The PDK used here is IHP SG13G2 with a modified .lib file: the timing, capacitance and power values were changed, while the .lef, .gds and wire RC files are unchanged. All results below are for the modified .lib, and differ from what the original PDK gives.

`config.mk`:
```
export PLATFORM = ihp-sg13g2
export DESIGN_NAME = atm_ledger_arbiter
export DESIGN_NICKNAME = d
export VERILOG_FILES = /design/src/rtl/atm_ledger_arbiter.sv
export SDC_FILE = /design/constraint.sdc
export NUM_CORES = 1
export LEC_CHECK = 0
export ABC_CLOCK_PERIOD_IN_PS = 3600
export BUFFER_PORTS_ARGS = -buffer_cell sg13g2_buf_4
export CAP_MARGIN = 40
export CORE_UTILIZATION = 59
export DETAILED_ROUTE_END_ITERATION = 8
export GPL_TIMING_DRIVEN = 0
export HOLD_SLACK_MARGIN = 0.02
export LIB_FILES = /design/modified/sg13g2_stdcell_typ_1p20V_25C.lib
export PLACE_DENSITY = 0.89
export REMOVE_ABC_BUFFERS = 1
export SYNTH_ARGS = -nofsm -noshare
export SYNTH_HDL_FRONTEND = slang
export SYNTH_SLANG_ARGS = --single-unit
```
`constraint.sdc`:
```
create_clock -name clk -period 3.6 [get_ports clk]
set_input_delay 0 -clock clk [delete_from_list [all_inputs] [get_ports clk]]
set_output_delay 0 -clock clk [all_outputs]
set_load 0.005 [all_outputs]
```
`src/rtl/atm_ledger_arbiter.sv`:
```
// atm_ledger_arbiter: owns the shared account balance.
// Accepts deposit, withdraw and inquiry requests from NUM_REQ requesters,
// arbitrates between them round-robin, and runs one transaction at a time
// through a req/grant/done handshake.
module atm_ledger_arbiter #(
    parameter int unsigned      NUM_REQ      = 2,
    parameter int unsigned      AMT_W        = 11,
    parameter int unsigned      BAL_W        = 33,
    parameter logic [BAL_W-1:0] INIT_BALANCE = BAL_W'(1000000)
) (
    input  logic                     clk,
    input  logic                     rst,
    input  logic [NUM_REQ-1:0]       req,
    input  logic [2*NUM_REQ-1:0]     op,
    input  logic [AMT_W*NUM_REQ-1:0] amt,
    output logic [NUM_REQ-1:0]       grant,
    output logic                     done,
    output logic [1:0]               status,
    output logic [BAL_W-1:0]         balance_out,
    output logic                     busy
);

    localparam int unsigned PTR_W = (NUM_REQ > 1) ? $clog2(NUM_REQ) : 1;

    localparam logic [1:0] OP_DEPOSIT  = 2'b01;
    localparam logic [1:0] OP_WITHDRAW = 2'b10;

    localparam logic [1:0] STAT_OK   = 2'd0;
    localparam logic [1:0] STAT_NSF  = 2'd1;
    localparam logic [1:0] STAT_ZERO = 2'd2;
    localparam logic [1:0] STAT_OVF  = 2'd3;

    typedef enum logic [1:0] {
        StIdle,
        StExec,
        StWait
    } state_e;

    state_e             state_q;
    logic [PTR_W-1:0]   ptr_q;
    logic [PTR_W-1:0]   win_q;
    logic [1:0]         op_q;
    logic [AMT_W-1:0]   amt_q;
    logic [BAL_W-1:0]   balance_q;

    logic               pick_valid;
    logic [PTR_W-1:0]   pick_idx;
    logic [PTR_W-1:0]   cand;
    logic [NUM_REQ-1:0] pick_onehot;
    logic [1:0]         pick_op;
    logic [AMT_W-1:0]   pick_amt;
    logic [PTR_W-1:0]   ptr_next;

    logic [BAL_W-1:0]   amt_ext;
    logic [BAL_W:0]     sum;
    logic [BAL_W-1:0]   commit_bal;
    logic [1:0]         commit_status;

    // Round-robin pick: first requester at or after ptr_q with req high.
    always_comb begin
        pick_valid = 1'b0;
        pick_idx   = '0;
        cand       = '0;
        for (int k = 0; k < int'(NUM_REQ); k++) begin
            cand = PTR_W'((int'(ptr_q) + k) % int'(NUM_REQ));
            if (!pick_valid && req[cand]) begin
                pick_valid = 1'b1;
                pick_idx   = cand;
            end
        end
        pick_onehot = NUM_REQ'(1) << pick_idx;
        pick_op     = op[2*pick_idx +: 2];
        pick_amt    = amt[AMT_W*pick_idx +: AMT_W];
        ptr_next    = (win_q == PTR_W'(NUM_REQ - 1)) ? '0 : win_q + 1'b1;
    end

    // Commit result of the latched op; the extra sum bit flags overflow.
    always_comb begin
        amt_ext       = BAL_W'(amt_q);
        sum           = {1'b0, balance_q} + {1'b0, amt_ext};
        commit_bal    = balance_q;
        commit_status = STAT_OK;
        case (op_q)
            OP_DEPOSIT: begin
                if (amt_q == '0) begin
                    commit_status = STAT_ZERO;
                end else if (sum[BAL_W]) begin
                    commit_status = STAT_OVF;
                end else begin
                    commit_bal = sum[BAL_W-1:0];
                end
            end
            OP_WITHDRAW: begin
                if (amt_q == '0) begin
                    commit_status = STAT_ZERO;
                end else if (amt_ext > balance_q) begin
                    commit_status = STAT_NSF;
                end else begin
                    commit_bal = balance_q - amt_ext;
                end
            end
            // Inquiry and the reserved code leave the balance alone.
            default: begin
                commit_status = STAT_OK;
            end
        endcase
    end

    // Sequencer FSM with registered handshake outputs.
    always_ff @(posedge clk) begin
        if (rst) begin
            state_q     <= StIdle;
            ptr_q       <= '0;
            win_q       <= '0;
            op_q        <= 2'b00;
            amt_q       <= '0;
            balance_q   <= INIT_BALANCE;
            grant       <= '0;
            done        <= 1'b0;
            status      <= STAT_OK;
            balance_out <= INIT_BALANCE;
            busy        <= 1'b0;
        end else begin
            done <= 1'b0;
            unique case (state_q)
                StIdle: begin
                    if (pick_valid) begin
                        grant   <= pick_onehot;
                        win_q   <= pick_idx;
                        op_q    <= pick_op;
                        amt_q   <= pick_amt;
                        busy    <= 1'b1;
                        state_q <= StExec;
                    end
                end
                StExec: begin
                    balance_q   <= commit_bal;
                    balance_out <= commit_bal;
                    status      <= commit_status;
                    done        <= 1'b1;
                    state_q     <= StWait;
                end
                StWait: begin
                    // Hold the grant until the winner releases its request.
                    if (!req[win_q]) begin
                        grant   <= '0;
                        ptr_q   <= ptr_next;
                        busy    <= 1'b0;
                        state_q <= StIdle;
                    end
                end
                default: begin
                    grant   <= '0;
                    busy    <= 1'b0;
                    state_q <= StIdle;
                end
            endcase
        end
    end

    // Structural invariants of the handshake.
    a_grant_onehot: assert property (@(posedge clk) $onehot0(grant));
    a_done_pulse:   assert property (@(posedge clk) disable iff (rst) done |=> !done);

endmodule

```
`ihp-sg13g2_excerpts/config.mk`:
```
# Some lines of ihp-sg13g2/config.mk
# The design's config.mk overrides what is set with ?=.
export DONT_USE_CELLS += \
sg13g2_lgcp_1 \
sg13g2_sighold \
sg13g2_slgcp_1 \
sg13g2_dfrbp_2
export MIN_ROUTING_LAYER    ?= Metal2
export MAX_ROUTING_LAYER    ?= Metal5
```
`ihp-sg13g2_excerpts/tech.lef`:
```
# Some lines of ihp-sg13g2/lef/sg13g2_tech.lef
LAYER Metal1
  TYPE ROUTING ;
  DIRECTION HORIZONTAL ;
  PITCH 0.42 ;
  WIDTH 0.16 ;
END Metal1
LAYER Metal2
  TYPE ROUTING ;
  DIRECTION VERTICAL ;
  PITCH 0.48 ;
  WIDTH 0.20 ;
END Metal2
LAYER Metal3
  TYPE ROUTING ;
  DIRECTION HORIZONTAL ;
  PITCH 0.42 ;
  WIDTH 0.20 ;
END Metal3
LAYER Metal4
  TYPE ROUTING ;
  DIRECTION VERTICAL ;
  PITCH 0.48 ;
  WIDTH 0.20 ;
END Metal4
LAYER Metal5
  TYPE ROUTING ;
  DIRECTION HORIZONTAL ;
  PITCH 0.42 ;
  WIDTH 0.20 ;
END Metal5
# Some lines of ihp-sg13g2/lef/sg13g2_stdcell.lef
SITE CoreSite
  CLASS CORE ;
  SIZE 0.48 BY 3.78 ;
END CoreSite
```
`ihp-sg13g2_excerpts/setRC.tcl`:
```
# Some lines of ihp-sg13g2/setRC.tcl
# Resistance in kohm and capacitance in pF, per um of wire. Final timing uses extracted values instead.
set_layer_rc -layer Metal2 -resistance 2.53519E-03 -capacitance 1.69121E-04
set_layer_rc -layer Metal3 -resistance 1.54329E-03 -capacitance 1.82832E-04
set_layer_rc -layer Metal4 -resistance 6.31424E-04 -capacitance 1.66454E-04
set_layer_rc -layer Metal5 -resistance 6.84051E-04 -capacitance 8.57431E-05
set_wire_rc -signal -resistance 2.07259E-03 -capacitance 1.73072E-04
set_wire_rc -clock -resistance 2.48603E-03 -capacitance 1.44812E-04
```
`ihp-sg13g2_excerpts/modified/cells.lib`:
```
/* modified .lib: these are not the original PDK's values */
/* Excerpt of the modified library that the flow read. Cells: for some kinds of gate, the type with
   the most total area after synthesis (run 1). It also covers part of the worst setup path after
   synthesis (run 1). Some of that path's arcs have their delay table, with only the index points
   near the path's slews and loads. Of an arc's conditions, only those that set its delay on the
   path are kept. Further tables are examples, with their first few index points only. Other cells,
   attributes and tables are omitted. */
/* /design/modified/sg13g2_stdcell_typ_1p20V_25C.lib (modified) */
library (sg13g2_stdcell_typ_1p20V_25C) {
  delay_model : table_lookup;
  capacitive_load_unit (1,pf);
  leakage_power_unit : "1pW";
  time_unit : "1ns";
  voltage_unit : "1V";
  input_threshold_pct_fall : 50;
  input_threshold_pct_rise : 50;
  nom_voltage : 1.2;
  output_threshold_pct_fall : 50;
  output_threshold_pct_rise : 50;
  slew_lower_threshold_pct_fall : 20;
  slew_lower_threshold_pct_rise : 20;
  slew_upper_threshold_pct_fall : 80;
  slew_upper_threshold_pct_rise : 80;
  power_lut_template (POWER_7x7ds1) {
    variable_1 : input_transition_time;
    variable_2 : total_output_net_capacitance;
  }
  lu_table_template (TIMING_DELAY_7x7ds1) {
    variable_1 : input_net_transition;
    variable_2 : total_output_net_capacitance;
  }
  power_lut_template (passive_POWER_7x1ds1) {
    variable_1 : input_transition_time;
  }
  cell (sg13g2_a21oi_1) {
    area : 9.072;
    cell_leakage_power : 149.965;
    pin (Y) {
      direction : "output";
      function : "!((A1*A2)+B1)";
    }
    pin (A1) {
      direction : "input";
      capacitance : 0.0022303;
    }
    pin (A2) {
      direction : "input";
      capacitance : 0.00225662;
    }
    pin (B1) {
      direction : "input";
      capacitance : 0.00212993;
    }
  }
  cell (sg13g2_a22oi_1) {
    area : 10.8486;
    pin (Y) {
      direction : "output";
      function : "!((A1*A2)+(B1*B2))";
      timing () {
        related_pin : "A2";
        timing_sense : negative_unate;
        timing_type : combinational;
        when : "(A1 * B1)";
        cell_fall (TIMING_DELAY_7x7ds1) {
          index_1 ("0.0186, 0.0966");
          index_2 ("0.001, 0.0234");
          values ( \
            "0.0745087, 0.220762", \
            "0.120999, 0.278253" \
          );
        }
      }
    }
    pin (A1) {
      direction : "input";
      capacitance : 0.00229667;
    }
    pin (A2) {
      direction : "input";
      capacitance : 0.00229081;
    }
    pin (B1) {
      direction : "input";
      capacitance : 0.00224802;
    }
    pin (B2) {
      direction : "input";
      capacitance : 0.00223139;
    }
  }
  cell (sg13g2_and2_1) {
    area : 9.072;
    cell_leakage_power : 156.875;
    pin (X) {
      direction : "output";
      function : "(A*B)";
      timing () {
        related_pin : "A";
        timing_sense : positive_unate;
        timing_type : combinational;
        cell_rise (TIMING_DELAY_7x7ds1) {
          index_1 ("0.0186, 0.0966");
          index_2 ("0.001, 0.0234");
          values ( \
            "0.10475, 0.21343", \
            "0.15561, 0.265827" \
          );
        }
      }
    }
    pin (A) {
      direction : "input";
      capacitance : 0.00177979;
    }
    pin (B) {
      direction : "input";
      capacitance : 0.00177528;
    }
  }
  cell (sg13g2_buf_4) {
    area : 14.5152;
    pin (X) {
      direction : "output";
      function : "A";
      timing () {
        related_pin : "A";
        timing_sense : positive_unate;
        timing_type : combinational;
        cell_rise (TIMING_DELAY_7x7ds1) {
          index_1 ("0.174, 0.3294, 0.6408");
          index_2 ("0.001, 0.0936");
          values ( \
            "0.231572, 0.360774", \
            "0.303206, 0.441155", \
            "0.408149, 0.560096" \
          );
        }
      }
    }
    pin (A) {
      direction : "input";
      capacitance : 0.00329491;
    }
  }
  cell (sg13g2_buf_8) {
    area : 23.5872;
    cell_leakage_power : 852.009;
    pin (X) {
      direction : "output";
      function : "A";
    }
    pin (A) {
      direction : "input";
      capacitance : 0.00762354;
    }
  }
  cell (sg13g2_dfrbpq_1) {
    area : 48.9888;
    cell_leakage_power : 444.149;
    pin (Q) {
      direction : "output";
      function : "IQ";
      timing () {
        related_pin : "CLK";
        timing_sense : non_unate;
        timing_type : rising_edge;
        cell_rise (TIMING_DELAY_7x7ds1) {
          index_1 ("0.0186, 0.0966, 0.174");
          index_2 ("0.001, 0.0234, 0.039");
          values ( \
            "0.186011, 0.263652, 0.315198", \
            "0.230721, 0.309045, 0.360729", \
            "0.261267, 0.339448, 0.391118" \
          );
        }
      }
    }
    pin (CLK) {
      direction : "input";
      capacitance : 0.00232653;
      internal_power () {
        rise_power (passive_POWER_7x1ds1) {
          index_1 ("0.0186, 0.0966");
          values ( \
            "0.0203261, 0.0196153" \
          );
        }
      }
    }
    pin (D) {
      direction : "input";
      capacitance : 0.00119248;
    }
    pin (RESET_B) {
      direction : "input";
      capacitance : 0.00427279;
    }
    ff (IQ,IQN) {
      clear : "RESET_B'";
      clocked_on : "CLK";
      next_state : "D";
    }
  }
  cell (sg13g2_inv_1) {
    area : 5.4432;
    cell_leakage_power : 56.7029;
    pin (Y) {
      direction : "output";
      function : "!(A)";
      timing () {
        related_pin : "A";
        timing_sense : negative_unate;
        timing_type : combinational;
        cell_rise (TIMING_DELAY_7x7ds1) {
          index_1 ("0.0186, 0.0966");
          index_2 ("0.001, 0.0234");
          values ( \
            "0.0246776, 0.101876", \
            "0.0478001, 0.152855" \
          );
        }
      }
    }
    pin (A) {
      direction : "input";
      capacitance : 0.0030395;
    }
  }
  cell (sg13g2_mux2_1) {
    area : 18.144;
    cell_leakage_power : 216.778;
    pin (X) {
      direction : "output";
      function : "(!S*A0)+(S*A1)";
      timing () {
        related_pin : "A0";
        timing_sense : positive_unate;
        timing_type : combinational;
        cell_rise (TIMING_DELAY_7x7ds1) {
          index_1 ("0.0186, 0.0966");
          index_2 ("0.001, 0.0234, 0.039");
          values ( \
            "0.093315, 0.176728, 0.229158", \
            "0.135262, 0.219067, 0.271612" \
          );
        }
      }
    }
    pin (A0) {
      direction : "input";
      capacitance : 0.00211322;
    }
    pin (A1) {
      direction : "input";
      capacitance : 0.0021923;
    }
    pin (S) {
      direction : "input";
      capacitance : 0.00383824;
    }
  }
  cell (sg13g2_nand2_1) {
    area : 7.2576;
    cell_leakage_power : 136.493;
    pin (Y) {
      direction : "output";
      function : "!(A*B)";
    }
    pin (A) {
      direction : "input";
      capacitance : 0.00253962;
    }
    pin (B) {
      direction : "input";
      capacitance : 0.00262075;
    }
  }
  cell (sg13g2_nand4_1) {
    area : 10.8864;
    pin (Y) {
      direction : "output";
      function : "!(A*B*C*D)";
      timing () {
        related_pin : "B";
        timing_sense : negative_unate;
        timing_type : combinational;
        cell_fall (TIMING_DELAY_7x7ds1) {
          index_1 ("0.0186, 0.0966");
          index_2 ("0.001, 0.0234");
          values ( \
            "0.121079, 0.423637", \
            "0.165078, 0.478082" \
          );
        }
      }
    }
    pin (A) {
      direction : "input";
      capacitance : 0.00252651;
    }
    pin (B) {
      direction : "input";
      capacitance : 0.0026491;
    }
    pin (C) {
      direction : "input";
      capacitance : 0.00266558;
    }
    pin (D) {
      direction : "input";
      capacitance : 0.00263942;
    }
  }
  cell (sg13g2_nor2_1) {
    area : 7.2576;
    cell_leakage_power : 91.2159;
    pin (Y) {
      direction : "output";
      function : "!(A+B)";
      internal_power () {
        related_pin : "B";
        rise_power (POWER_7x7ds1) {
          index_1 ("0.0186, 0.0966");
          index_2 ("0.001, 0.0234, 0.039");
          values ( \
            "0.00268379, 0.00318576, 0.00318878", \
            "0.00258356, 0.00288144, 0.00292411" \
          );
        }
      }
    }
    pin (A) {
      direction : "input";
      capacitance : 0.00322312;
    }
    pin (B) {
      direction : "input";
      capacitance : 0.0030942;
    }
  }
  cell (sg13g2_nor4_2) {
    area : 21.7728;
    pin (Y) {
      direction : "output";
      function : "!(A+B+C+D)";
      timing () {
        related_pin : "B";
        timing_sense : negative_unate;
        timing_type : combinational;
        cell_fall (TIMING_DELAY_7x7ds1) {
          index_1 ("0.0186, 0.0966, 0.174, 0.3294");
          index_2 ("0.001, 0.0468, 0.078");
          values ( \
            "0.0364506, 0.106539, 0.15159", \
            "0.077124, 0.167277, 0.214698", \
            "0.101373, 0.214628, 0.269315", \
            "0.134449, 0.287099, 0.355483" \
          );
        }
      }
    }
    pin (A) {
      direction : "input";
      capacitance : 0.00610441;
    }
    pin (B) {
      direction : "input";
      capacitance : 0.00606019;
    }
    pin (C) {
      direction : "input";
      capacitance : 0.00601238;
    }
    pin (D) {
      direction : "input";
      capacitance : 0.00586601;
    }
  }
  cell (sg13g2_o21ai_1) {
    area : 9.072;
    cell_leakage_power : 134.238;
    pin (Y) {
      direction : "output";
      function : "!((A1+A2)*B1)";
      timing () {
        related_pin : "A1";
        timing_sense : negative_unate;
        timing_type : combinational;
        cell_rise (TIMING_DELAY_7x7ds1) {
          index_1 ("0.0186, 0.0966, 0.174");
          index_2 ("0.001, 0.0234");
          values ( \
            "0.0842203, 0.28177", \
            "0.120139, 0.3226", \
            "0.143494, 0.357544" \
          );
        }
      }
    }
    pin (A1) {
      direction : "input";
      capacitance : 0.0032704;
    }
    pin (A2) {
      direction : "input";
      capacitance : 0.00324038;
    }
    pin (B1) {
      direction : "input";
      capacitance : 0.00311334;
    }
  }
  cell (sg13g2_or3_1) {
    area : 12.7008;
    cell_leakage_power : 115.827;
    pin (X) {
      direction : "output";
      function : "(A+B+C)";
      timing () {
        related_pin : "B";
        timing_sense : positive_unate;
        timing_type : combinational;
        cell_fall (TIMING_DELAY_7x7ds1) {
          index_1 ("0.0966, 0.174, 0.3294");
          index_2 ("0.001, 0.0234");
          values ( \
            "0.260974, 0.38665", \
            "0.295872, 0.42419", \
            "0.349274, 0.483148" \
          );
        }
      }
    }
    pin (A) {
      direction : "input";
      capacitance : 0.00199756;
    }
    pin (B) {
      direction : "input";
      capacitance : 0.00194628;
    }
    pin (C) {
      direction : "input";
      capacitance : 0.00185037;
    }
  }
  cell (sg13g2_tiehi) {
    area : 7.2576;
    cell_leakage_power : 65.6147;
    pin (L_HI) {
      direction : "output";
      function : "1";
    }
  }
  cell (sg13g2_xnor2_1) {
    area : 14.5152;
    cell_leakage_power : 188.924;
    pin (Y) {
      direction : "output";
      function : "!(A^B)";
      timing () {
        related_pin : "A";
        timing_sense : non_unate;
        timing_type : combinational;
        cell_rise (TIMING_DELAY_7x7ds1) {
          index_1 ("0.0186, 0.0966");
          index_2 ("0.001, 0.0234, 0.039");
          values ( \
            "0.0739787, 0.253524, 0.375832", \
            "0.111435, 0.297273, 0.420075" \
          );
        }
      }
      internal_power () {
        related_pin : "B";
        rise_power (POWER_7x7ds1) {
          index_1 ("0.0186, 0.0966");
          index_2 ("0.001, 0.0234");
          values ( \
            "0.00867058, 0.00863454", \
            "0.00830304, 0.00847488" \
          );
        }
      }
    }
    pin (A) {
      direction : "input";
      capacitance : 0.00455365;
    }
    pin (B) {
      direction : "input";
      capacitance : 0.00412153;
    }
  }
}
```
# results with the modified .lib
Cells and area after synthesis (run 1), for the excerpt's cell types

Instances and area:

| cell                          | number | area of all instances (µm²) |
|---|---|---|
| dfrbpq_1                      | 56     | 2743.4 |
| nor2_1                        | 99     | 718.5 |
| xnor2_1                       | 38     | 551.6 |
| nand2_1                       | 43     | 312.1 |
| a21oi_1                       | 34     | 308.4 |
| o21ai_1                       | 32     | 290.3 |
| buf_8                         | 12     | 283.0 |
| mux2_1                        | 15     | 272.2 |
| buf_4                         | 12     | 174.2 |
| nand4_1                       | 12     | 130.6 |
| and2_1                        | 13     | 117.9 |
| inv_1                         | 21     | 114.3 |
| a22oi_1                       | 10     | 108.5 |
| nor4_2                        | 4      | 87.1 |
| or3_1                         | 5      | 63.5 |
| tiehi                         | 1      | 7.3 |
| types not in the excerpt (19) | 178    | 1825.3 |
| all cells                     | 585    | 8108.2 |

Cell delays on the worst setup path before layout (run 1)

Ideal clock, no wire load.

Path type: reg-to-reg
Clock arrival at the launching flip-flop: 0.0000 ns

Arcs:

| cell     | arc      | edge in and out | input transition (ns) | fanout | load (pF) | arc delay (ns) |
|---|---|---|---|---|---|---|
| dfrbpq_1 | CLK to Q | rise to rise    | 0.0000                | 2      | 0.0128    | 0.2160 |
| buf_8    | A to X   | rise to rise    | 0.0741                | 6      | 0.0194    | 0.1468 |
| a22oi_1  | A2 to Y  | rise to fall    | 0.0420                | 2      | 0.0047    | 0.1135 |
| or2_1    | B to X   | fall to fall    | 0.0878                | 1      | 0.0032    | 0.2016 |
| buf_4    | A to X   | fall to fall    | 0.0496                | 5      | 0.0111    | 0.1375 |
| a221oi_1 | B2 to Y  | fall to rise    | 0.0405                | 1      | 0.0034    | 0.2113 |
| buf_4    | A to X   | rise to rise    | 0.1747                | 5      | 0.0124    | 0.2477 |
| nand4_1  | B to Y   | rise to fall    | 0.0609                | 2      | 0.0050    | 0.2006 |
| nand4_1  | D to Y   | fall to rise    | 0.1922                | 1      | 0.0023    | 0.1636 |
| a221oi_1 | B2 to Y  | rise to fall    | 0.1140                | 1      | 0.0019    | 0.1369 |
| or3_1    | B to X   | fall to fall    | 0.1015                | 1      | 0.0032    | 0.2753 |
| buf_4    | A to X   | fall to fall    | 0.0588                | 4      | 0.0138    | 0.1478 |
| nor3_1   | C to Y   | fall to rise    | 0.0441                | 1      | 0.0060    | 0.1391 |
| nor4_2   | B to Y   | rise to fall    | 0.1597                | 1      | 0.0025    | 0.1005 |
| nand4_1  | D to Y   | fall to rise    | 0.0627                | 1      | 0.0012    | 0.0912 |

Arrival time: 2.5293 ns
Required time: 3.4373 ns
Path slack: 0.9080 ns

# results with the modified .lib
==> summary.txt, run 1 <==
Power and ir drop
  • Overall power: 2.186 mW
  • Sw power: 0.3197 mW
  • Clock power frac: 10.1%
  • Logic pwr share: 16.2%
  • Leakage Power: 316.8 nW
  • Max VDD drop: 2.635 mV
  • Internal power: 1.866 mW
  • Sw Share: 14.63%
  • Flop pwr share: 73.8%
  • PwrDens: 221.9 nW/um^2

Global route
  • First-pass GRT wire length: 28.35 mm
  • Global-route usage over all layers: 10.30%
  • Vias in the first global route: 4364
  • Largest net degree at the start of global routing: 9
  • Initial antenna violation count: 0
  • Gr ovfl total: 0

STA
  • Rel. slew slack: 78.42%
  • Tmin final: 3.351 ns
  • Final setup viols: 0
  • Fmax: 0.2984 GHz
  • Final period util: 93.09%
  • Worst-margin pin slew: 0.5411 ns
  • Clk_skew: 0.01106 ns
  • Worst Slack Setup Final: 0.2489 ns
  • Fin. Hold Viols: 0
  • Slew Limit Fails: 0
  • Max-fanout violation count: 0

Logic synthesis
  • Gate Count Post-Synth: 585
  • Post-synth top flop: dfrbpq_1
  • Top cells by area, synth: dfrbpq_1 34%, nor2_1 8.9%, xnor2_1 6.8%
  • Post-Synthesis Cell Area: 8109 um^2
  • Register area share after synthesis: 33.83%
  • Ys Warns: 1
  • Yosys cell types: 35
  • Post-synthesis register bit count: 56
  • Avg Cell Area, Syn: 13.86 um^2
  • Top-area cell type share of the netlist area: 33.83%
  • Area leader, netlist: dfrbpq_1

Clock tree
  • Root Driver: buf_4
  • Longest Clk Path Bufs: 2
  • Clock Latency Late Sink: 0.41 ns
  • Inserted Clock Buffers: 9
  • CTS sink cnt: 56
  • CTS tree: built
  • Worst-path clk slew: 0.08 ns
  • # H-tree levels: 3

Drt
  • Avg Vias per Cell: 6.252
  • Routed length on Metal2: 9.398 mm
  • DRC: 0
  • Total routed wirelength: 17.76 mm
  • Vias: 4664
  • Iter 0 DRT Violations: 448
  • Pre-antenna DRT Iters: 5
  • Drt wl/cell: 23.80 um
  • WL Metal3: 7.097 mm
  • WL Metal4: 1.244 mm
  • Routed Antenna Nets: 0
  • Top routing layer in use: Metal5

Place
  • Post-DP HPWL: 12.78 mm
  • Port buffer count: 68
  • GPL Wtd Cong: 0.5320
  • Post-DP Area: 9139 um^2
  • Pre-CTS WS: -0.2647 ns

Die
  • I/O Pins: 69
  • Well-Tap Cells: 0
  • Core footprint: 13230 um^2
  • Die Y: 152.2 um
  • Initial Util: 61.30%
  • Row cnt: 30
  • Die extent in x: 152.2 um
  • DIE AREA: 23170 um^2

Final layout
  • Fin nets: 778
  • Most common cell after layout, fill and taps aside: nor2_1
  • Ratio of cells with drive above 1 in the final layout: 13.54%
  • Commonest cells after routing, fill and taps aside: 99 x nor2_1, 78 x buf_4, 56 x dfrbpq_1, 56 x tiehi, 46 x buf_1
  • Fillers: 570
  • Layout area overhead: 21.48%
  • # diodes: 0
  • Design area: 9850 um^2

Worst setup path
  • CP max-delay cell: nor3_1
  • Critical path capture point: balance_q[30]
  • FF-to-FF Start: balance_q[7]
  • Critical path's largest stage delay: 0.48 ns
  • Worst Setup SP: balance_q[7]
  • Critical-path maximum fanout: 8
  • Arr. time, crit path: 3.61 ns
  • Worst reg-to-reg path cell count: 13
  • Cell Chain, Critical Path: buf_1, buf_2, xnor2_1, nor4_2, nand2_2, nor4_1, nor4_2, buf_1, nor3_1, nand3_1, a21o_1, xor2_1, nor2_1
  • Critical Path RT: 3.86 ns
  • Reg2reg setup slack: 0.25 ns
  • Critical Path End Type: register
  • Kind of critical path: register to register
  • Reg2reg end: balance_q[30]
  • CP startpoint kind: register

Worst hold path
  • Hold crit path type: input pin to register

Flow run
  • Max Cap Viol: 0

Status
  • Status: complete, no violations
flip-flops by register name, indices dropped and copies added (netlist names):
signal     cells
status         2
win_q          1
state_q        2
ptr_q          1
op_q           2
grant          2
amt_q         11
busy           1
done           1
balance_q     33
worst min path at each step:
stage	end	depth (start not counted)	slack, ns	startpoint
after global placement	done	1	0.30	done
final	state_q[1]	5	0.18	req[0]
after global routing	state_q[1]	5	0.22	req[0]
after floorplan	balance_q[0]	1	0.07	rst
after CTS	state_q[1]	5	0.11	req[0]
after detailed placement	done	1	0.31	done
power groups by stage:
stage / Combinational (mW) / Clock [mW] / Sequential, mW
2_1_floorplan: 0.186 / 0 / 1.65
3_3_place_gp: 0.257 / 0 / 1.66
3_5_place_dp: 0.303 / 0 / 1.65
4_1_cts: 0.335 / 0.228 / 1.61
5_1_grt: 0.387 / 0.252 / 1.61
6_report: 0.353 / 0.220 / 1.61
cell usage after synthesis (all sizes together), types with 11 or more instances:
cell type  count
a21oi         39
a221oi        13
and2          13
buf           56
dfrbpq        56
inv           21
mux2          15
nand2         44
nand2b        18
nand3         23
nand4         12
nor2         100
nor2b         11
nor3          32
o21ai         32
xnor2         38
cells by family (layout without fill, tap and decap cells):
logic type | Yosys count | in the layout | share of synthesized area [%]
xor gates and xnor gates | 43 | 43 | 7.698
and+or+nand+nor | 290 | 290 | 31.57
AOI/OAI and AO/OA | 103 | 103 | 13.35
other | 1 | 56 | 0.08951
muxes | 15 | 15 | 3.357
buffers and inverters | 77 | 183 | 10.09
DFF | 56 | 56 | 33.83
final cells by class:
cell class                 instances  area (um^2)  area share (%)
clock buffer                       9        130.6           1.326
tie                               56        406.4           4.126
timing repair buffer             153         1905           19.34
inverter                          21        114.3           1.160
sequential                        56         2743           27.85
multi-input combinational        451         4551           46.20
worst max-delay path: cells and delay by family (launching register included):
family,cells,cell delay [ns]
AOI/OAI and AO/OA,1,0.28
xor gates and xnor gates,2,0.33
DFF,1,0.23
buffers and inverters,3,0.67
and+or+nand+nor,7,1.71
through the flow:
| step | TNS (ns) | hold WS (ns) | util (%) | std cells |
|---|---|---|---|---|
| after floorplan | 0 | 0.06859 | - | 584 |
| after global placement | -5.719 | 0.3025 | 66.46 | 652 |
| after detailed placement | -2.053 | 0.3051 | 69.09 | 700 |
| after CTS | 0 | 0.1138 | 73.84 | 739 |
| after global routing | -0.005085 | 0.2164 | 74.47 | 746 |
| final | 0 | 0.1762 | 74.47 | 746 |
layer usage:
layer | global-route usage (%) | vias up
Metal1 | - | 2289
Metal2 | 28.65 | 2125
Metal3 | 13.99 | 241
Metal4 | 0.4713 | 9
Metal5 | 0 | -
repair_timing:
item,CTS,global route
gates resized for setup,4,10
hold buffers,29,0
endpoints found under the setup margin,12,22
setup buffers,1,7
endpoints found under the hold margin,15,0
cloned,0,0
pin swaps,1,5
(Power assumes the default switching activity.)
==> run 2, diff against run 1 <==
--- a/config.mk
+++ b/config.mk
@@ -8,12 +8,12 @@
 export ABC_CLOCK_PERIOD_IN_PS = 3600
 export BUFFER_PORTS_ARGS = -buffer_cell sg13g2_buf_4
 export CAP_MARGIN = 40
-export CORE_UTILIZATION = 59
+export CORE_UTILIZATION = 50
 export DETAILED_ROUTE_END_ITERATION = 8
 export GPL_TIMING_DRIVEN = 0
 export HOLD_SLACK_MARGIN = 0.02
 export LIB_FILES = /design/modified/sg13g2_stdcell_typ_1p20V_25C.lib
-export PLACE_DENSITY = 0.89
+export PLACE_DENSITY = 0.78
 export REMOVE_ABC_BUFFERS = 1
 export SYNTH_ARGS = -nofsm -noshare
 export SYNTH_HDL_FRONTEND = slang
# results with the modified .lib
==> run 2 against run 1 <==
Effect of this change:
- critical path depth is 1 higher
- clock power about the same
- sequential share of layout area is 0.24 points higher
- die area grew 14%
- combinational power decreased by 4%
- routed wire length decreased by 6.9%
- first-iteration DRC count shrank 34%
- global-route usage down 1.8 points
- worst setup slack lost 0.031 ns
- critical endpoint is now balance_q[24]
- clock skew grew 0.014 ns
- non-clock buffer count fell by 7
==> summary.txt, run 2 (synthesis gave the netlist of run 1 again) <==
Worst setup path
  • Critical Path RT: 3.84 ns (-0.02 ns)
  • Reg2reg setup slack: 0.22 ns (-0.03 ns)
  • CP startpoint kind: register
  • Critical Path End Type: register
  • Arr. time, crit path: 3.63 ns (+0.02 ns)
  • Reg2reg end: balance_q[24]
  • FF-to-FF Start: balance_q[1]
  • Critical-path maximum fanout: 8 (unchanged)
  • Kind of critical path: register to register
  • Worst reg-to-reg path cell count: 14 (+1)

STA
  • Worst-margin pin slew: 0.5016 ns (-0.03950 ns)
  • Max-fanout violation count: 0 (unchanged)
  • Tmin final: 3.382 ns (+0.03064 ns)
  • Fin. Hold Viols: 0 (unchanged)
  • Worst hold slack: 0.04107 ns (-0.1352 ns)
  • Final period util: 93.94% (+0.85 points)
  • Clk_skew: 0.02512 ns (+0.01406 ns)
  • Final setup viols: 0 (unchanged)
  • Fmax: 0.2957 GHz (-0.91%)
  • Rel. slew slack: 80.00% (+1.6 points)
  • Slew Limit Fails: 0 (unchanged)
  • Final setup TNS: 0 ns (unchanged)

Power and ir drop
  • Leakage Power: 489.2 nW (+54%)
  • Sw power: 0.3133 mW (-2.0%)
  • Sw Share: 14.41% (-0.22 points)
  • Logic pwr share: 15.6% (-0.6 points)
  • Flop pwr share: 74.1% (+0.3 points)
  • Max VDD drop: 3.806 mV (+44%)
  • Overall power: 2.175 mW (-0.50%)
  • Internal power: 1.861 mW (-0.25%)
  • Clock power frac: 10.3% (+0.2 points)
  • PwrDens: 222.7 nW/um^2 (+0.37%)

Drt
  • Routed Antenna Nets: 0 (unchanged)
  • Vias: 4377 (-6.2%)
  • Total routed wirelength: 16.54 mm (-6.9%)
  • Drt wl/cell: 22.38 um (-6.0%)
  • Iter 0 DRT Violations: 295 (-34%)
  • WL Metal4: 847 um (-32%)
  • DRC: 0 (unchanged)
  • Pre-antenna DRT Iters: 5 (unchanged)
  • Routed length on Metal2: 8.792 mm (-6.4%)
  • WL Metal3: 6.896 mm (-2.8%)
  • Avg Vias per Cell: 5.923 (-5.3%)

Final layout
  • Core Util, Final: 61.78% (-13 points)
  • Commonest cells after routing, fill and taps aside: 99 x nor2_1, 78 x buf_4, 56 x dfrbpq_1, 56 x tiehi, 46 x buf_1
  • # diodes: 0 (unchanged)
  • Largest regs: balance_q (33), amt_q (11)
  • Reg area: 2743 um^2 (unchanged)
  • Ratio of cells with drive above 1 in the final layout: 13.40% (-0.14 points)
  • Most common cell after layout, fill and taps aside: nor2_1
  • Layout area overhead: 20.43%
  • Max FFs per register: 33 (unchanged)
  • Fin nets: 771 (-0.90%)
  • Area of the multi-input gates: 4551 um^2 (unchanged)
  • Fillers: 840 (+47%)
  • Biggest register: balance_q

Worst hold path
  • Hold Path Stages: 4 (-1)
  • Hold crit path type: input pin to register
  • Hold Path End: amt_q[9]
  • Min-Delay Startpoint: amt[20]

Clock tree
  • # H-tree levels: 3 (unchanged)
  • Root Driver: buf_4
  • Clock Latency Late Sink: 0.43 ns (+0.02 ns)
  • Longest Clk Path Bufs: 2 (unchanged)
  • CTS tree: built
  • CTS sink cnt: 56 (unchanged)
  • Worst-path clk slew: 0.09 ns (about the same)
  • Inserted Clock Buffers: 9 (unchanged)

Status
  • Status: complete, no violations

Die
  • Die Y: 162.3 um (+6.6%)
  • Initial Util: 51.30% (-10 points)
  • Well-Tap Cells: 0 (unchanged)
  • Die extent in x: 162.3 um (+6.6%)
  • Core footprint: 15810 um^2 (+20%)
  • DIE AREA: 26360 um^2 (+14%)
  • I/O Pins: 69 (unchanged)
  • Row cnt: 33 (+10%)

Flow run
  • Max Cap Viol: 0 (unchanged)

Place
  • Port buffer count: 68 (unchanged)
  • GPL Wtd Cong: 0.5210 (-2.1%)
  • Post-DP HPWL: 12.86 mm (+0.63%)

Global route
  • Largest net degree at the start of global routing: 9 (unchanged)
  • Global-route usage over all layers: 8.468% (-1.8 points)
  • Initial antenna violation count: 0 (unchanged)
  • First-pass GRT wire length: 26.58 mm (-6.2%)
  • Vias in the first global route: 4372 (+0.18%)
  • Gr ovfl total: 0 (unchanged)
-- run 2: changes by cell type in the layout (fill, tap and decap cells not counted) --
cell / delta
buf_8: +1
buf_2: -3
dlygate4sd3_1: -5
-- run 2: cell type report --
class                      instances  share of cell area, %
inverter                          21                  1.171
sequential                        56                  28.09
multi-input combinational        451                  46.60
timing repair buffer             146                  18.64
clock buffer                       9                  1.338
tie                               56                  4.162
-- run 2: per-stage QoR --
stage	cells	area [um^2]	setup WS (ns)
2_1_floorplan	584	7804	0.3762
3_3_place_gp	652	8791	-0.4233
3_5_place_dp	700	9139	-0.4278
4_1_cts	733	9683	0.1220
5_1_grt	739	9765	-0.0007980
6_report	739	9765	0.2183
-- run 2: per-layer routing --
| layer | share of wire (%) | global-route usage (%) | vias to the layer above |
|---|---|---|---|
| Metal1 | - | - | 2281 |
| Metal2 | 53 | 22.18 | 1936 |
| Metal3 | 42 | 12.56 | 160 |
| Metal4 | 5.1 | 0.2579 | 0 |
| Metal5 | 0 | 0 | - |
-- run 2: critical path, stage by stage (launching register included) --
cell and delay (ns):
dfrbpq_1 0.25, buf_1 0.27, nand2b_1 0.19, a221oi_1 0.35
o21ai_1 0.20, a21o_1 0.27, a21o_1 0.25, a21oi_2 0.16
nand2b_1 0.25, buf_8 0.23, buf_2 0.21, buf_4 0.21
a21oi_1 0.14, xnor2_1 0.13, nor2_1 0.12
-- run 2: timing repair --
action                                 CTS  global route
pin swaps                                0             3
setup buffers                            1             7
endpoints found under the hold margin   12             0
hold buffers                            24             0
setup endpoints to repair               12            17
resized for setup                        5             8
-- run 2: power groups by stage --
stage | combinational (mW) | clock, mW | sequential, mW
final | 0.340 | 0.223 | 1.61
after CTS | 0.331 | 0.229 | 1.61
after global placement | 0.258 | 0 | 1.66
after floorplan | 0.186 | 0 | 1.65
after global routing | 0.375 | 0.252 | 1.61
after detailed placement | 0.304 | 0 | 1.65
-- run 2: how the worst max path moves through the flow --
stage                       from       endpoint  cells after the start
floorplan           balance_q[5]  balance_q[10]                     10
global placement        amt_q[5]  balance_q[10]                     10
detailed placement  balance_q[7]  balance_q[24]                     16
CTS                 balance_q[2]  balance_q[24]                     15
global route        balance_q[1]  balance_q[24]                     14
finish              balance_q[1]  balance_q[24]                     14
==> run 3, diff against run 2 <==
--- a/config.mk
+++ b/config.mk
@@ -8,12 +8,13 @@
 export ABC_CLOCK_PERIOD_IN_PS = 3600
 export BUFFER_PORTS_ARGS = -buffer_cell sg13g2_buf_4
 export CAP_MARGIN = 40
-export CORE_UTILIZATION = 50
+export CORE_UTILIZATION = 45
+export CTS_CLUSTER_SIZE = 7
 export DETAILED_ROUTE_END_ITERATION = 8
 export GPL_TIMING_DRIVEN = 0
 export HOLD_SLACK_MARGIN = 0.02
 export LIB_FILES = /design/modified/sg13g2_stdcell_typ_1p20V_25C.lib
-export PLACE_DENSITY = 0.78
+export PLACE_DENSITY = 0.72
 export REMOVE_ABC_BUFFERS = 1
 export SYNTH_ARGS = -nofsm -noshare
 export SYNTH_HDL_FRONTEND = slang
# results with the modified .lib
==> run 3 against run 2 <==
Effect of this change:
- cell area up 0.28%
- non-clock buffer count up 1
- combinational power about the same
- register-to-register slack better by 0.11 ns
- largest power group unchanged
- highest routed layer unchanged
- maximum frequency up 3.4%
- critical path type unchanged
==> summary.txt, run 3 (synthesis gave the netlist of run 1 again) <==
Status
  • Status: complete, no violations

STA
  • Clk_skew: 0.01554 ns (-0.009573 ns)
  • Tmin final: 3.271 ns (-0.1105 ns)
  • Rel. slew slack: 77.92% (-2.1 points)
  • Worst-margin pin slew: 0.5536 ns (+0.05201 ns)
  • RSZ-0062 raised after global routing: false
  • Max-fanout violation count: 0 (unchanged)
  • Slew Limit Fails: 0 (unchanged)
  • Fin. Hold Viols: 0 (unchanged)
  • Final period util: 90.87% (-3.1 points)
  • Worst hold slack: 0.06407 ns (+0.02300 ns)
  • Fmax: 0.3057 GHz (+3.4%)
  • Final setup TNS: 0 ns (unchanged)
  • Final setup viols: 0 (unchanged)

Drt
  • Routed Antenna Nets: 0 (unchanged)
  • Iter 0 DRT Violations: 265 (-10%)
  • Vias: 4325 (-1.2%)
  • Avg Vias per Cell: 5.845 (-1.3%)
  • Routed length on Metal2: 9.147 mm (+4.0%)
  • Total routed wirelength: 16.56 mm (+0.15%)
  • Top routing layer in use: Metal4
  • Drt wl/cell: 22.38 um (about the same)
  • WL Metal4: 525 um (-38%)
  • DRC: 0 (unchanged)
  • Pre-antenna DRT Iters: 4 (-1)
  • WL Metal3: 6.887 mm (-0.13%)

Worst setup path
  • Critical Path End Type: register
  • Arr. time, crit path: 3.50 ns (-0.13 ns)
  • Worst reg-to-reg path cell count: 13 (-1)
  • Kind of critical path: register to register
  • Critical-path maximum fanout: 8 (unchanged)
  • Reg2reg setup slack: 0.33 ns (+0.11 ns)
  • Reg2reg end: balance_q[10]
  • Critical Path RT: 3.83 ns (about the same)
  • CP startpoint kind: register
  • FF-to-FF Start: amt_q[1]

Power and ir drop
  • PwrDens: 222.1 nW/um^2 (-0.29%)
  • Leakage Power: 620.2 nW (+27%)
  • Max VDD drop: 7.366 mV (+94%)

Die
  • DIE AREA: 28640 um^2 (+8.7%)
  • Core footprint: 17720 um^2 (+12%)
  • I/O Pins: 69 (unchanged)
  • Row cnt: 35 (+6.1%)
  • Initial Util: 45.77% (-5.5 points)
  • Well-Tap Cells: 0 (unchanged)
  • Die extent in x: 169.2 um (+4.2%)
  • Die Y: 169.2 um (+4.2%)

Final layout
  • Max FFs per register: 33 (unchanged)
  • Design area: 9792 um^2 (+0.28%)
  • Fin nets: 772 (+0.13%)
  • Core Util, Final: 55.27% (-6.5 points)
  • Most common cell after layout, fill and taps aside: nor2_1
  • Layout area overhead: 20.77%
  • Biggest register: balance_q
  • Ratio of cells with drive above 1 in the final layout: 13.24% (-0.15 points)
  • # diodes: 0 (unchanged)
  • Commonest cells after routing, fill and taps aside: 99 x nor2_1, 78 x buf_4, 56 x dfrbpq_1, 56 x tiehi, 44 x buf_1
  • Largest regs: balance_q (33), amt_q (11)

Global route
  • Gr ovfl total: 0 (unchanged)
  • Global-route usage over all layers: 8.115% (-0.35 points)
  • Initial antenna violation count: 0 (unchanged)
  • Largest net degree at the start of global routing: 9 (unchanged)
  • Vias in the first global route: 4406 (+0.78%)
  • First-pass GRT wire length: 27.50 mm (+3.5%)

Flow run
  • Max Cap Viol: 0 (unchanged)

Worst hold path
  • Hold crit path type: input pin to register
  • Hold Path End: balance_q[27]
  • Hold Path Stages: 3 (-1)
  • Min-Delay Startpoint: rst

Place
  • Post-DP Area: 9132 um^2 (about the same)
  • GPL Wtd Cong: 0.5374 (+3.1%)
  • Port buffer count: 68 (unchanged)
  • Post-DP HPWL: 12.90 mm (+0.33%)

Clock tree
  • # H-tree levels: 3 (unchanged)
  • CTS sink cnt: 56 (unchanged)
  • Root Driver: buf_4
  • Worst-path clk slew: 0.09 ns (about the same)
  • Clock Latency Late Sink: 0.41 ns (-0.02 ns)
  • Inserted Clock Buffers: 9 (unchanged)
  • Longest Clk Path Bufs: 2 (unchanged)
  • CTS tree: built
[run 3: cell types whose count changed in the layout (fill, tap and decap cells not counted)]
| cell | before | now |
|---|---|---|
| buf_8 | 2 | 1 |
| dlygate4sd3_1 | 24 | 28 |
| buf_1 | 46 | 44 |
[run 3: timing repair]
action	CTS	global route
hold buffers	28	0
pin swaps	0	3
setup buffers	1	4
hold endpoints to repair	14	0
resized for setup	1	10
gates cloned	0	0
setup endpoints to repair	5	21
[run 3: area by class of cell]
class,count,area (um^2)
fill,1003,7925
inverter,21,114.3
sequential,56,2743
tie,56,406.4
timing repair buffer,147,1847
clock buffer,9,130.6
multi-input combinational,451,4551
[run 3: critical path, cell delays in order, from the launching register on]
cell	delay (ns)
dfrbpq_1	0.25
buf_1	0.23
nand2b_1	0.23
a221oi_1	0.36
o21ai_1	0.18
a21o_1	0.25
a21o_1	0.24
a21oi_2	0.16
nand2b_1	0.22
buf_4	0.23
buf_2	0.22
and3_1	0.20
nor4_2	0.11
nand4_1	0.21
[run 3: worst max-delay path by stage]
stage	slack, ns	cells past startpoint	endpoint	start
6_report	0.33	13	balance_q[10]	amt_q[1]
3_5_place_dp	-0.39	15	balance_q[10]	balance_q[7]
4_1_cts	0.02	14	balance_q[1]	balance_q[7]
3_3_place_gp	-0.45	10	balance_q[10]	amt_q[5]
5_1_grt	0.005	14	balance_q[10]	balance_q[7]
2_1_floorplan	0.38	10	balance_q[10]	balance_q[5]
[run 3: through the flow]
| stage | std cells | setup WS, ns | total power [mW] |
|---|---|---|---|
| final | 740 | 0.3288 | 2.175 |
| after global routing | 740 | 0.005081 | 2.242 |
| after CTS | 736 | 0.02379 | 2.176 |
| after detailed placement | 699 | -0.3921 | 1.951 |
| after global placement | 652 | -0.4502 | 1.923 |
| after floorplan | 584 | 0.3762 | 1.839 |
[run 3: per-layer routing]
layer | vias up | GRT usage (%)
Metal5 | - | 0
Metal4 | 0 | 0
Metal3 | 101 | 11.88
Metal2 | 1935 | 21.68
Metal1 | 2289 | -
[run 3: power breakdown]
group / internal [mW] / switching [mW] / total, mW
clock: 0.0971 / 0.126 / 0.224
combinational: 0.175 / 0.165 / 0.340
sequential: 1.59 / 0.0207 / 1.61
total: 1.86 / 0.312 / 2.17
